## config.mk

```make
export PLATFORM = ihp-sg13g2
export DESIGN_NAME = writeback_unit
export DESIGN_NICKNAME = d
export VERILOG_FILES = /design/src/rtl/writeback_unit.sv
export SDC_FILE = /design/constraint.sdc
export NUM_CORES = 1
export LEC_CHECK = 0
export BUFFER_PORTS_ARGS = -buffer_cell sg13g2_buf_2
export CAP_MARGIN = 20
export CORE_MARGIN = 25
export CORE_UTILIZATION = 50
export CTS_CLUSTER_DIAMETER = 50
export CTS_CLUSTER_SIZE = 5
export DETAILED_ROUTE_END_ITERATION = 8
export PLACE_DENSITY_LB_ADDON = 0.3
export SYNTH_ARGS = -nofsm -noshare
export SYNTH_HDL_FRONTEND = slang
export SYNTH_SLANG_ARGS = --single-unit
export TNS_END_PERCENT = 50
```

## constraint.sdc

```tcl
create_clock -name Clock -period 3.3 [get_ports Clock]
set_clock_uncertainty 0.2 [all_clocks]
set_input_delay 0.66 -clock Clock [delete_from_list [all_inputs] [get_ports Clock]]
set_output_delay 0.66 -clock Clock [all_outputs]
set_load 0.01 [all_outputs]
```

## src/rtl/writeback_unit.sv

```systemverilog
// Purpose : 4-entry register-file writeback queue merging ALU and load results in program order.
// Latency : entry pushed into an empty queue at edge N drives RegWrite/RD/WriteData after edge N+1.
// Backpr. : MemReady while Count<=3; AluReady while Count<=2, or Count==3 with no load offered.
//
// Ports:
//   Clock, Reset_n               sole clock, synchronous active-low reset
//   AluValid/AluRd/AluData       ALU result source, AluReady accepts it
//   MemValid/MemRd/MemData       load result source, MemReady accepts it
//   RD/WriteData/RegWrite        registered register-file write port
//   Pending                      per-register hazard flags (queued or outgoing writes)
//   Count                        queue occupancy 0..4
module writeback_unit (
  input  logic        Clock,
  input  logic        Reset_n,
  input  logic        AluValid,
  input  logic [1:0]  AluRd,
  input  logic [15:0] AluData,
  output logic        AluReady,
  input  logic        MemValid,
  input  logic [1:0]  MemRd,
  input  logic [15:0] MemData,
  output logic        MemReady,
  output logic [1:0]  RD,
  output logic [15:0] WriteData,
  output logic        RegWrite,
  output logic [3:0]  Pending,
  output logic [2:0]  Count
);

  // Queue storage is deliberately not reset: a slot is only ever read
  // while it lies inside the rd_ptr..rd_ptr+count window.
  logic [1:0]  fifo_rd   [4];
  logic [15:0] fifo_data [4];

  logic [1:0]  wr_ptr;
  logic [1:0]  rd_ptr;
  logic [2:0]  count_q;

  logic [1:0]  rd_q;
  logic [15:0] write_data_q;
  logic        reg_write_q;

  logic        mem_push;
  logic        alu_push;
  logic        pop;
  logic [1:0]  alu_slot;

  // Readiness looks only at registered occupancy so it never depends on
  // the pop happening in the same cycle.
  assign MemReady = Reset_n & (count_q <= 3'd3);
  assign AluReady = Reset_n & ((count_q <= 3'd2) | ((count_q == 3'd3) & ~MemValid));

  assign mem_push = MemValid & MemReady;
  assign alu_push = AluValid & AluReady;
  assign pop      = (count_q != 3'd0);

  // The load is the older instruction, so on a dual push it takes the
  // first slot and the ALU result lands right behind it.
  assign alu_slot = wr_ptr + 2'(mem_push);

  always_ff @(posedge Clock) begin
    if (mem_push) begin
      fifo_rd[wr_ptr]   <= MemRd;
      fifo_data[wr_ptr] <= MemData;
    end
    if (alu_push) begin
      fifo_rd[alu_slot]   <= AluRd;
      fifo_data[alu_slot] <= AluData;
    end
  end

  always_ff @(posedge Clock) begin
    if (!Reset_n) begin
      wr_ptr       <= 2'd0;
      rd_ptr       <= 2'd0;
      count_q      <= 3'd0;
      rd_q         <= 2'd0;
      write_data_q <= 16'd0;
      reg_write_q  <= 1'b0;
    end else begin
      wr_ptr  <= wr_ptr + 2'(mem_push) + 2'(alu_push);
      rd_ptr  <= rd_ptr + 2'(pop);
      count_q <= count_q + 3'(mem_push) + 3'(alu_push) - 3'(pop);
      if (pop) begin
        rd_q         <= fifo_rd[rd_ptr];
        write_data_q <= fifo_data[rd_ptr];
        reg_write_q  <= 1'b1;
      end else begin
        reg_write_q  <= 1'b0;
      end
    end
  end

  // A physical slot is live when its distance from the read pointer is
  // below the occupancy; with count 4 every slot is live.
  always_comb begin
    Pending = 4'd0;
    for (int j = 0; j < 4; j++) begin
      if ({1'b0, 2'(j) - rd_ptr} < count_q) begin
        Pending[fifo_rd[j]] = 1'b1;
      end
    end
    if (reg_write_q) begin
      Pending[rd_q] = 1'b1;
    end
  end

  assign RD        = rd_q;
  assign WriteData = write_data_q;
  assign RegWrite  = reg_write_q;
  assign Count     = count_q;

endmodule

```

==> summary.md, run 1 <==
| Metric | Value |
|---|---|
| # setup viols final | `0` |
| Crit Path Class | `reg2out` |
| Worst slew margin | `0.808` |
| Crit path DAT | `1.43 ns` |
| Flop pwr share | `0.571` |
| Via Count | `4,745` |
| Mean area per synthesized cell | `16.9 µm²` |
| Number of port buffers | `67` |
| Worst EP required | `2.44 ns` |
| Final #Nets | `801` |
| Vias per std cell | `6.14` |
| Failing checks | `fanout limit` |
| DRC violation total after the first TritonRoute iteration | `425` |
| End point of the critical path | `Pending[1]` |
| Drt drc | `0` |
| Final hold vios | `0` |
| # Taps | `0` |
| Internal power | `0.00319 W` |
| Layout Utilization | `0.614` |
| Comb pwr share | `0.158` |
| Switching power of the nets | `0.000873 W` |
| Clock-pin slew on the worst setup and hold paths | `0.03 ns` |
| Post-CTS resize count | `0` |
| Root buf cell | `buf_8` |
| Synthesized cell area | `9720 µm²` |
| Final cycle utilization of the critical path | `0.694` |
| # rows | `36` |
| Dpl cells | `742` |
| FF+latch count, synth | `98` |
| Metal2 Routed Length | `11.3 mm` |
| Routed Metal3 length | `8.04 mm` |
| Post-CTS setup buffer count | `0` |
| Top routing layer in use | `Metal5` |
| DPL Wire Length | `15.9 mm` |
| Worst-Margin Slew | `0.482 ns` |
| Switching Share | `0.215` |
| H-tree Lvls | `4` |
| Post-synthesis sequential area ratio | `0.494` |
| GR Util All Layers | `0.0774` |
| Gate count after technology mapping | `576` |
| Crit path max fanout | `7` |
| Status | `complete, but fails checks` |
| Hold buffer count at CTS | `0` |
| Area Growth Syn to Fin | `19.2%` |
| R2R cell count | `7` |
| Yosys cell types | `35` |
| Worst setup SP type | `flip-flop` |
| Min cycle time layout | `2.29 ns` |
| Cts bufs inserted | `17` |
| Wire length on Metal4 | `1.21 mm` |
| Setup slack, reg-to-reg | `1.50 ns` |
| Clk Latency, worst-skew pair | `0.29 ns` |
| Core ar. | `18,900 µm²` |
| CTS tree | `done` |
| Area contributors post-synth | `dfrbpq_1, nand2_1, mux4_1` |
| Clock share of power | `0.271` |
| GRT Residual Overflow | `0` |
| Setup Slack @ Placement | `0.934 ns` |
| DRT antenna net count | `0` |
| Post-detailed-route wirelength per cell | `26.5 µm` |
| Top Ports | `68` |
| Initial antenna violation count | `0` |
| Critical Path Source | `Count[0]` |
| Die Span Y | `189 µm` |
| Initial Util | `0.515` |
| Placer Congestion | `0.502` |
| Prevailing post-synth register cell | `dfrbpq_1` |
| Worst setup EP type | `output pin` |
| Vias in the first global route | `4,659` |
| First-pass GRT wire length | `32.0 mm` |
| Max Slew Vio Count | `0` |
| Post-layout instance count excluding filler cells | `773` |
| RSZ-0062 raised after global routing | `no` |
| Die Wd | `189 µm` |
| Share of cells above drive strength 1 | `0.116` |
| Hold/Removal Path Class | `reg2reg` |
| Pwr dens | `351 nW/µm²` |
| Worst setup margin | `1.01 ns` |
| Cell taking the most area after synthesis | `dfrbpq_1` |
| WHS | `0.0808 ns` |
| Max-Cap Viols | `0` |
| Max Fclk | `0.437 GHz` |
| R2R Path End | `fifo_data[0][10]` |
| Max-fanout violation count | `1` |
| Yosys warnings | `1` |
| Routed wire length | `20.5 mm` |
| Static leakage | `521 nW` |
| Top-area cell type share of the netlist area | `0.494` |
| Die footprint | `35,900 µm²` |
| Clock Path Buffers | `2` |
| Top-count cell post-synth | `nand2_1` |
| FF-to-FF Start | `Count[2]` |
| Diodes inserted | `0` |
| Post-synth top cells | `nand2_1, dfrbpq_1, a22oi_1` |
| Setup TNS | `0 ns` |
| Peak supply drop | `0.0110 V` |
| First-pass DRT Iterations | `4` |
| Largest net degree at the start of global routing | `17` |
| Sink Count | `98` |
worst max-delay path, stage by stage, from the launching register on:
cell      delay (ns)
dfrbpq_1        0.23
buf_1           0.15
o21ai_1         0.15
nand2_1         0.09
a21o_1          0.15
a221oi_1        0.15
nand3_1         0.11
buf_2           0.10
per-stage QoR:
step	power [W]	instance area [µm²]
after floorplan	0.00275	10400
after CTS	0.00408	11600
after global routing	0.00424	11600
after detailed placement	0.00297	10800
final	0.00407	11600
after global placement	0.00293	10800
placed cells by master (no fill, tap or decap), types with 4 or more instances in the layout:
master,instances
dfrbpq_1,98
nand4_1,4
buf_1,49
nor2_1,29
nor2b_1,9
a21o_1,5
a21oi_1,34
nand3_1,12
nand3b_1,4
o21ai_1,48
nand2_1,155
a22oi_1,57
inv_1,23
nor3_1,6
mux4_1,18
nand2b_1,18
tiehi,98
buf_2,67
buf_16,16
power by group through the flow:
stage / clock network (W) / registers, W / logic, W
finish: 0.00110 / 0.00232 / 0.000641
global route: 0.00117 / 0.00235 / 0.000714
CTS: 0.00112 / 0.00232 / 0.000642
detailed placement: 0 / 0.00233 / 0.000637
global placement: 0 / 0.00231 / 0.000614
floorplan: 0 / 0.00228 / 0.000475
state kept, by name, summed over array words and instances (netlist names):
name       cells
rd_ptr         2
fifo_rd        8
RegWrite       1
Count          3
RD             2
fifo_data     64
wr_ptr         2
WriteData     16
layout make-up:
| type | instances | area (µm²) |
|---|---|---|
| fill | 999 | 7290 |
| sequential | 98 | 4800 |
| multi-input combinational | 419 | 4210 |
| timing repair buffer | 116 | 963 |
| clock buffer | 17 | 749 |
| tie | 98 | 711 |
| inverter | 11 | 78.0 |
| clock inverter | 14 | 76.2 |
worst min-delay path by stage:
| stage | cells past startpoint | endpoint | from | slack, ns |
|---|---|---|---|---|
| 2_1_floorplan | 2 | fifo_data[1][0] | fifo_data[1][0] | 0.06 |
| 3_3_place_gp | 2 | fifo_data[2][1] | fifo_data[2][1] | 0.07 |
| 3_5_place_dp | 2 | fifo_data[1][8] | fifo_data[1][8] | 0.07 |
| 4_1_cts | 2 | fifo_data[1][8] | fifo_data[1][8] | 0.08 |
| 5_1_grt | 2 | fifo_data[2][12] | fifo_data[2][12] | 0.10 |
| 6_report | 2 | fifo_data[1][8] | fifo_data[1][8] | 0.08 |
kinds of logic after synthesis:
| logic type | after synthesis | share of synthesized area |
|---|---|---|
| other cells | 1 | 0.000747 |
| buf+inv | 58 | 0.0725 |
| compound gates | 146 | 0.150 |
| mux | 18 | 0.0706 |
| xor+xnor | 4 | 0.00598 |
| simple gates | 251 | 0.206 |
| flops | 98 | 0.494 |
metal layers:
layer / up-vias / track usage
Metal1: 2395 / -
Metal5: - / 0
Metal3: 205 / 0.108
Metal2: 2143 / 0.212
Metal4: 2 / 0.00197
Note: power is estimated with default switching activity, not from simulation.
==> run 2, diff against run 1 <==
==> constraint.sdc (replaced) <==
create_clock -name Clock -period 2.08 [get_ports Clock]
set_clock_uncertainty 0.2 [all_clocks]
set_input_delay 0.416 -clock Clock [delete_from_list [all_inputs] [get_ports Clock]]
set_output_delay 0.416 -clock Clock [all_outputs]
set_load 0.01 [all_outputs]
==> run 2 against run 1 <==
Net effect:
- the run still ends with fanout limit unresolved
- wire length shrank 0.54%
- core utilization increased by 0.39 points
- non-clock buffer count grew 5
- clock power increased by 58%
- first-iteration DRC count shrank 6.8%
- sequential power rose by 59%
- via count up 0.63%
- sequential share of layout area fell by 0.25 points
- register-to-register slack got worse by 1.2 ns
==> summary.md, run 2 (synthesized netlist as in run 1, its figures left out) <==
| Metric | Value |
|---|---|
| Status | `complete, but fails checks` |
| Failing checks | `fanout limit` |
| Post-CTS setup buffer count | `0` |
| H-tree Lvls | `4` |
| Routed wire length | `20.4 mm` |
| Max incr delay on CP | `0.22 ns` |
| Clock-pin slew on the worst setup and hold paths | `0.03 ns` |
| # rows | `36` |
| Hold path start | `fifo_data[2][12]` |
| R2R Path End | `fifo_data[1][5]` |
| Via Count | `4,775` |
| Number of port buffers | `67` |
| Core ar. | `18,900 µm²` |
| Worst EP required | `1.46 ns` |
| Top routing layer in use | `Metal5` |
| Setup TNS | `0 ns` |
| DRT antenna net count | `0` |
| DPL Wire Length | `16.0 mm` |
| Clock Path Buffers | `2` |
| First-pass GRT wire length | `31.7 mm` |
| # setup viols final | `0` |
| Max FFs per register | `64` |
| Largest net degree at the start of global routing | `17` |
| Top Ports | `68` |
| R2R cell count | `7` |
| Metal2 Routed Length | `10.9 mm` |
| Hold Path Sink | `fifo_data[2][12]` |
| Clk Latency, worst-skew pair | `0.30 ns` |
| Most frequent cells in the layout | `nand2_1, tiehi, dfrbpq_1` |
| Dpl cells | `747` |
| Max Fclk | `0.508 GHz` |
| Setup Slack @ Placement | `0.188 ns` |
| Hold/Removal Path Class | `reg2reg` |
| Post-detailed-route wirelength per cell | `26.2 µm` |
| Worst setup EP type | `output pin` |
| Final hold vios | `0` |
| Sink Count | `98` |
| Initial antenna violation count | `0` |
| Diodes inserted | `0` |
| Crit path max fanout | `8` |
| Setup slack, reg-to-reg | `0.27 ns` |
| Die Wd | `189 µm` |
| Max Slew Vio Count | `0` |
| Post-CTS resize count | `0` |
| Pwr dens | `553 nW/µm²` |
| GRT Residual Overflow | `0` |
| Area Growth Syn to Fin | `20.0%` |
| Static leakage | `514 nW` |
| Layout Utilization | `0.618` |
| Slowest cell on crit path | `dfrbpq_1` |
| Share of cells above drive strength 1 | `0.130` |
| Vias in the first global route | `4,599` |
| Final #Nets | `806` |
| Worst-Margin Slew | `0.499 ns` |
| Cts bufs inserted | `17` |
| Crit-path cells | `buf_2 > nor2_2 > a21oi_1 > a21o_1 > a221oi_1 > nand3_1 > buf_2` |
| Most common cell after layout, fill and taps aside | `nand2_1` |
| CTS tree | `done` |
| DRC violation total after the first TritonRoute iteration | `396` |
| Worst setup SP type | `flip-flop` |
| Peak supply drop | `0.00724 V` |
| Placer Congestion | `0.504` |
| Post-layout instance count excluding filler cells | `778` |
| WHS | `0.0804 ns` |
| Min cycle time layout | `1.97 ns` |
| Critical Path Most Common Cell | `buf_2` |
| GR Util All Layers | `0.0770` |
| Hold buffer count at CTS | `0` |
| Vias per std cell | `6.14` |
| Crit Path Class | `reg2out` |
| Largest register by flop count | `fifo_data` |
| Root buf cell | `buf_8` |
| Worst slew margin | `0.801` |
| Max-fanout violation count | `1` |
| FF-to-FF Start | `wr_ptr[0]` |
| First-pass DRT Iterations | `4` |
| Routed Metal3 length | `8.13 mm` |
| Worst setup margin | `0.111 ns` |
| Fill count | `996` |
| Die Span Y | `189 µm` |
| Wire length on Metal4 | `1.39 mm` |
| Final cycle utilization of the critical path | `0.947` |
| Cell count of the worst hold path | `2` |
| Crit path DAT | `1.35 ns` |
| Initial Util | `0.515` |
| Max-Cap Viols | `0` |
| # Taps | `0` |
| Drt drc | `0` |
| Die footprint | `35,900 µm²` |
==> run 2: report_power, final <==
| part | internal (W) | switching (W) |
|---|---|---|
| Sequential | 0.00341 | 0.000262 |
| Clock | 0.00117 | 0.000573 |
| Combinational | 0.000486 | 0.000541 |
==> run 2: worst max path at each step <==
| stage | cells past startpoint | to | from | slack [ns] |
|---|---|---|---|---|
| finish | 7 | Pending[1] | Count[1] | 0.11 |
| global route | 7 | Pending[1] | Count[1] | -0.002 |
| CTS | 7 | Pending[1] | Count[0] | 0.06 |
| detailed placement | 7 | fifo_data[1][5] | MemValid | 0.19 |
| global placement | 7 | fifo_data[1][7] | MemValid | 0.22 |
| floorplan | 6 | Pending[1] | Count[0] | 0.56 |
==> run 2: per-stage QoR <==
step	instance area (µm²)	power (W)
after floorplan	10400	0.00436
after global placement	10800	0.00466
after detailed placement	10800	0.00472
after CTS	11700	0.00648
after global routing	11700	0.00672
final	11700	0.00645
==> run 2: area by class of cell <==
type                    instances  area (µm²)  share of cell area
tie cells                      98         711              0.0610
multi-input cells             419        4210               0.361
clock inverters                14        76.2             0.00654
repair buffers                121        1030              0.0885
inverters                      11        78.0             0.00669
flip-flops and latches         98        4800               0.412
clock buffers                  17         749              0.0643
==> run 2: critical path: cells and delay by family (launching register included) <==
family | cells | cell delay [ns]
AND/OR/NAND/NOR | 2 | 0.23
buffers and inverters | 2 | 0.25
AO/OA/AOI/OAI | 3 | 0.36
flip-flops | 1 | 0.22
==> run 2: layer usage <==
metal	vias up	track usage
Metal1	2396	-
Metal3	244	0.110
Metal5	-	0
Metal4	4	0.000863
Metal2	2131	0.209
==> run 3, diff against run 2 <==
--- a/config.mk
+++ b/config.mk
@@ -9,10 +9,12 @@
 export CAP_MARGIN = 20
 export CORE_MARGIN = 25
 export CORE_UTILIZATION = 50
+export CTS_BUF_LIST = sg13g2_buf_4 sg13g2_buf_8 sg13g2_buf_16
 export CTS_CLUSTER_DIAMETER = 50
 export CTS_CLUSTER_SIZE = 5
 export DETAILED_ROUTE_END_ITERATION = 8
-export PLACE_DENSITY_LB_ADDON = 0.3
+export PLACE_DENSITY = 0.74
+export SLEW_MARGIN = 20
 export SYNTH_ARGS = -nofsm -noshare
 export SYNTH_HDL_FRONTEND = slang
 export SYNTH_SLANG_ARGS = --single-unit
==> run 3 against run 2 <==
Net effect:
- the run still ends with fanout limit unresolved
- cell area is 0.12% higher
- sequential share of layout area is 0.051 points lower
- via count is 1.0% lower
- die area stayed put
- critical path depth stayed put
- setup slack better by 0.011 ns
- register-to-register slack better by 0.03 ns
- non-clock buffer count is 2 higher
- sequential power hardly changed
- largest cell class unchanged
- largest power group unchanged
==> summary.md, run 3 (synthesized netlist as in run 1, its figures left out) <==
| Metric | Value |
|---|---|
| Status | `complete, but fails checks` |
| Critical Path Most Common Cell | `buf_2` |
| Initial Util | `0.515` |
| Core ar. | `18,900 µm²` |
| Final #Nets | `808` |
| # rows | `36` |
| Min cycle time layout | `1.96 ns` |
| Crit-path cells | `buf_2 > o21ai_1 > nand2_1 > a21o_1 > a221oi_1 > nand3_1 > buf_2` |
| Max-fanout violation count | `1` |
| Sink Count | `98` |
| Failing checks | `fanout limit` |
| # setup viols final | `0` |
| Max Fclk | `0.511 GHz` |
| Peak supply drop | `0.0119 V` |
| PnR Total Power | `0.00646 W` |
| CP top delay family | `compound AO/OA/AOI/OAI gates` |
| Die Span Y | `189 µm` |
| Vias per std cell | `6.06` |
| Routed wire length | `20.9 mm` |
| Most common cell after layout, fill and taps aside | `nand2_1` |
| Number of port buffers | `67` |
| Root buf cell | `buf_8` |
| Worst EP required | `1.46 ns` |
| DRC violation total after the first TritonRoute iteration | `407` |
| Dpl cells | `743` |
| Layout Utilization | `0.618` |
| Die footprint | `35,900 µm²` |
| Pwr dens | `553 nW/µm²` |
| # Taps | `0` |
| Post-layout instance count excluding filler cells | `780` |
| Slowest cell on crit path | `dfrbpq_1` |
| Cts bufs inserted | `17` |
| Static leakage | `513 nW` |
| GRT Residual Overflow | `0` |
| Most frequent cells in the layout | `nand2_1, tiehi, dfrbpq_1` |
| Hold/Removal Path Class | `reg2reg` |
| DPL Wire Length | `15.9 mm` |
| H-tree Lvls | `4` |
| Max FFs per register | `64` |
| Clock Path Buffers | `2` |
| Crit path DAT | `1.34 ns` |
| Drt drc | `0` |
| Hold buffer count at CTS | `0` |
| Top Ports | `68` |
| Max Slew Vio Count | `0` |
| Share of cells above drive strength 1 | `0.133` |
| GR Util All Layers | `0.0793` |
| Placed Instance Area | `10,800 µm²` |
| Cell area after layout | `11,700 µm²` |
| Setup TNS | `0 ns` |
| Initial antenna violation count | `0` |
| Via Count | `4,726` |
| Vias in the first global route | `4,772` |
| Clk Latency, worst-skew pair | `0.30 ns` |
| Multi-input gate area | `4210 µm²` |
| First-pass DRT Iterations | `4` |
| Crit Path Class | `reg2out` |
| Diodes inserted | `0` |
| CTS tree | `done` |
| Worst-Margin Slew | `0.446 ns` |
| Largest net degree at the start of global routing | `17` |
| Max incr delay on CP | `0.22 ns` |
| Placer Congestion | `0.507` |
| Area Growth Syn to Fin | `20.1%` |
| Register area | `4800 µm²` |
| Worst slew margin | `0.822` |
| DRT antenna net count | `0` |
| CP Buf/Inv Count | `2` |
| Fill count | `999` |
| Die Wd | `189 µm` |
| First-pass GRT wire length | `32.8 mm` |
| Worst setup EP type | `output pin` |
| Clock-pin slew on the worst setup and hold paths | `0.03 ns` |
| Final hold vios | `0` |
| Crit path max fanout | `8` |
| Max-Cap Viols | `0` |
| Largest register by flop count | `fifo_data` |
| Worst setup SP type | `flip-flop` |
| Final cycle utilization of the critical path | `0.941` |
| RSZ-0062 raised after global routing | `no` |
| Post-detailed-route wirelength per cell | `26.8 µm` |
run 3: worst min-delay path, cell delays in order, from the launching register on:
cell,delay [ns]
dfrbpq_1,0.17
nand2_1,0.03
nand2_1,0.04
run 3: path summary, 6_finish.rpt:
check                   from  cells after the start  slack [ns]              end
min reg2reg  fifo_data[2][7]                      2        0.08  fifo_data[2][7]
max                 Count[1]                      7        0.12       Pending[1]
max reg2reg        wr_ptr[0]                      7        0.30  fifo_data[1][8]
min          fifo_data[2][7]                      2        0.08  fifo_data[2][7]
run 3: what timing repair did:
action | in CTS | in global routing
endpoints found under the setup margin | 1 | 3
setup buffers | 0 | 6
resized for setup | 1 | 2
pin swaps | 0 | 3
run 3: layout make-up:
cell class                 count  area share
clock buffer                  17      0.0642
tie                           98      0.0609
multi-input combinational    419       0.361
inverter                      11     0.00668
clock inverter                14     0.00653
timing repair buffer         123      0.0897
sequential                    98       0.411
run 3: metrics by stage:
step | hold slack [ns] | worst slack, ns
after CTS | 0.0663 | 0.00255
after floorplan | 0.0602 | 0.555
after global placement | 0.0683 | 0.253
after detailed placement | 0.0753 | 0.197
final | 0.0794 | 0.122
after global routing | 0.0915 | 0.00138
run 3: per-layer routing:
metal | vias up | track usage | wire length, µm
Metal4 | 3 | 0.00407 | 1230
Metal3 | 188 | 0.114 | 8480
Metal2 | 2131 | 0.210 | 11200
Metal5 | - | 0 | 23
Metal1 | 2404 | - | -
run 3: where the power goes:
part | switching [W] | total (W) | internal, W
clock | 0.000584 | 0.00176 | 0.00117
sequential | 0.000260 | 0.00367 | 0.00341
combinational | 0.000542 | 0.00103 | 0.000489
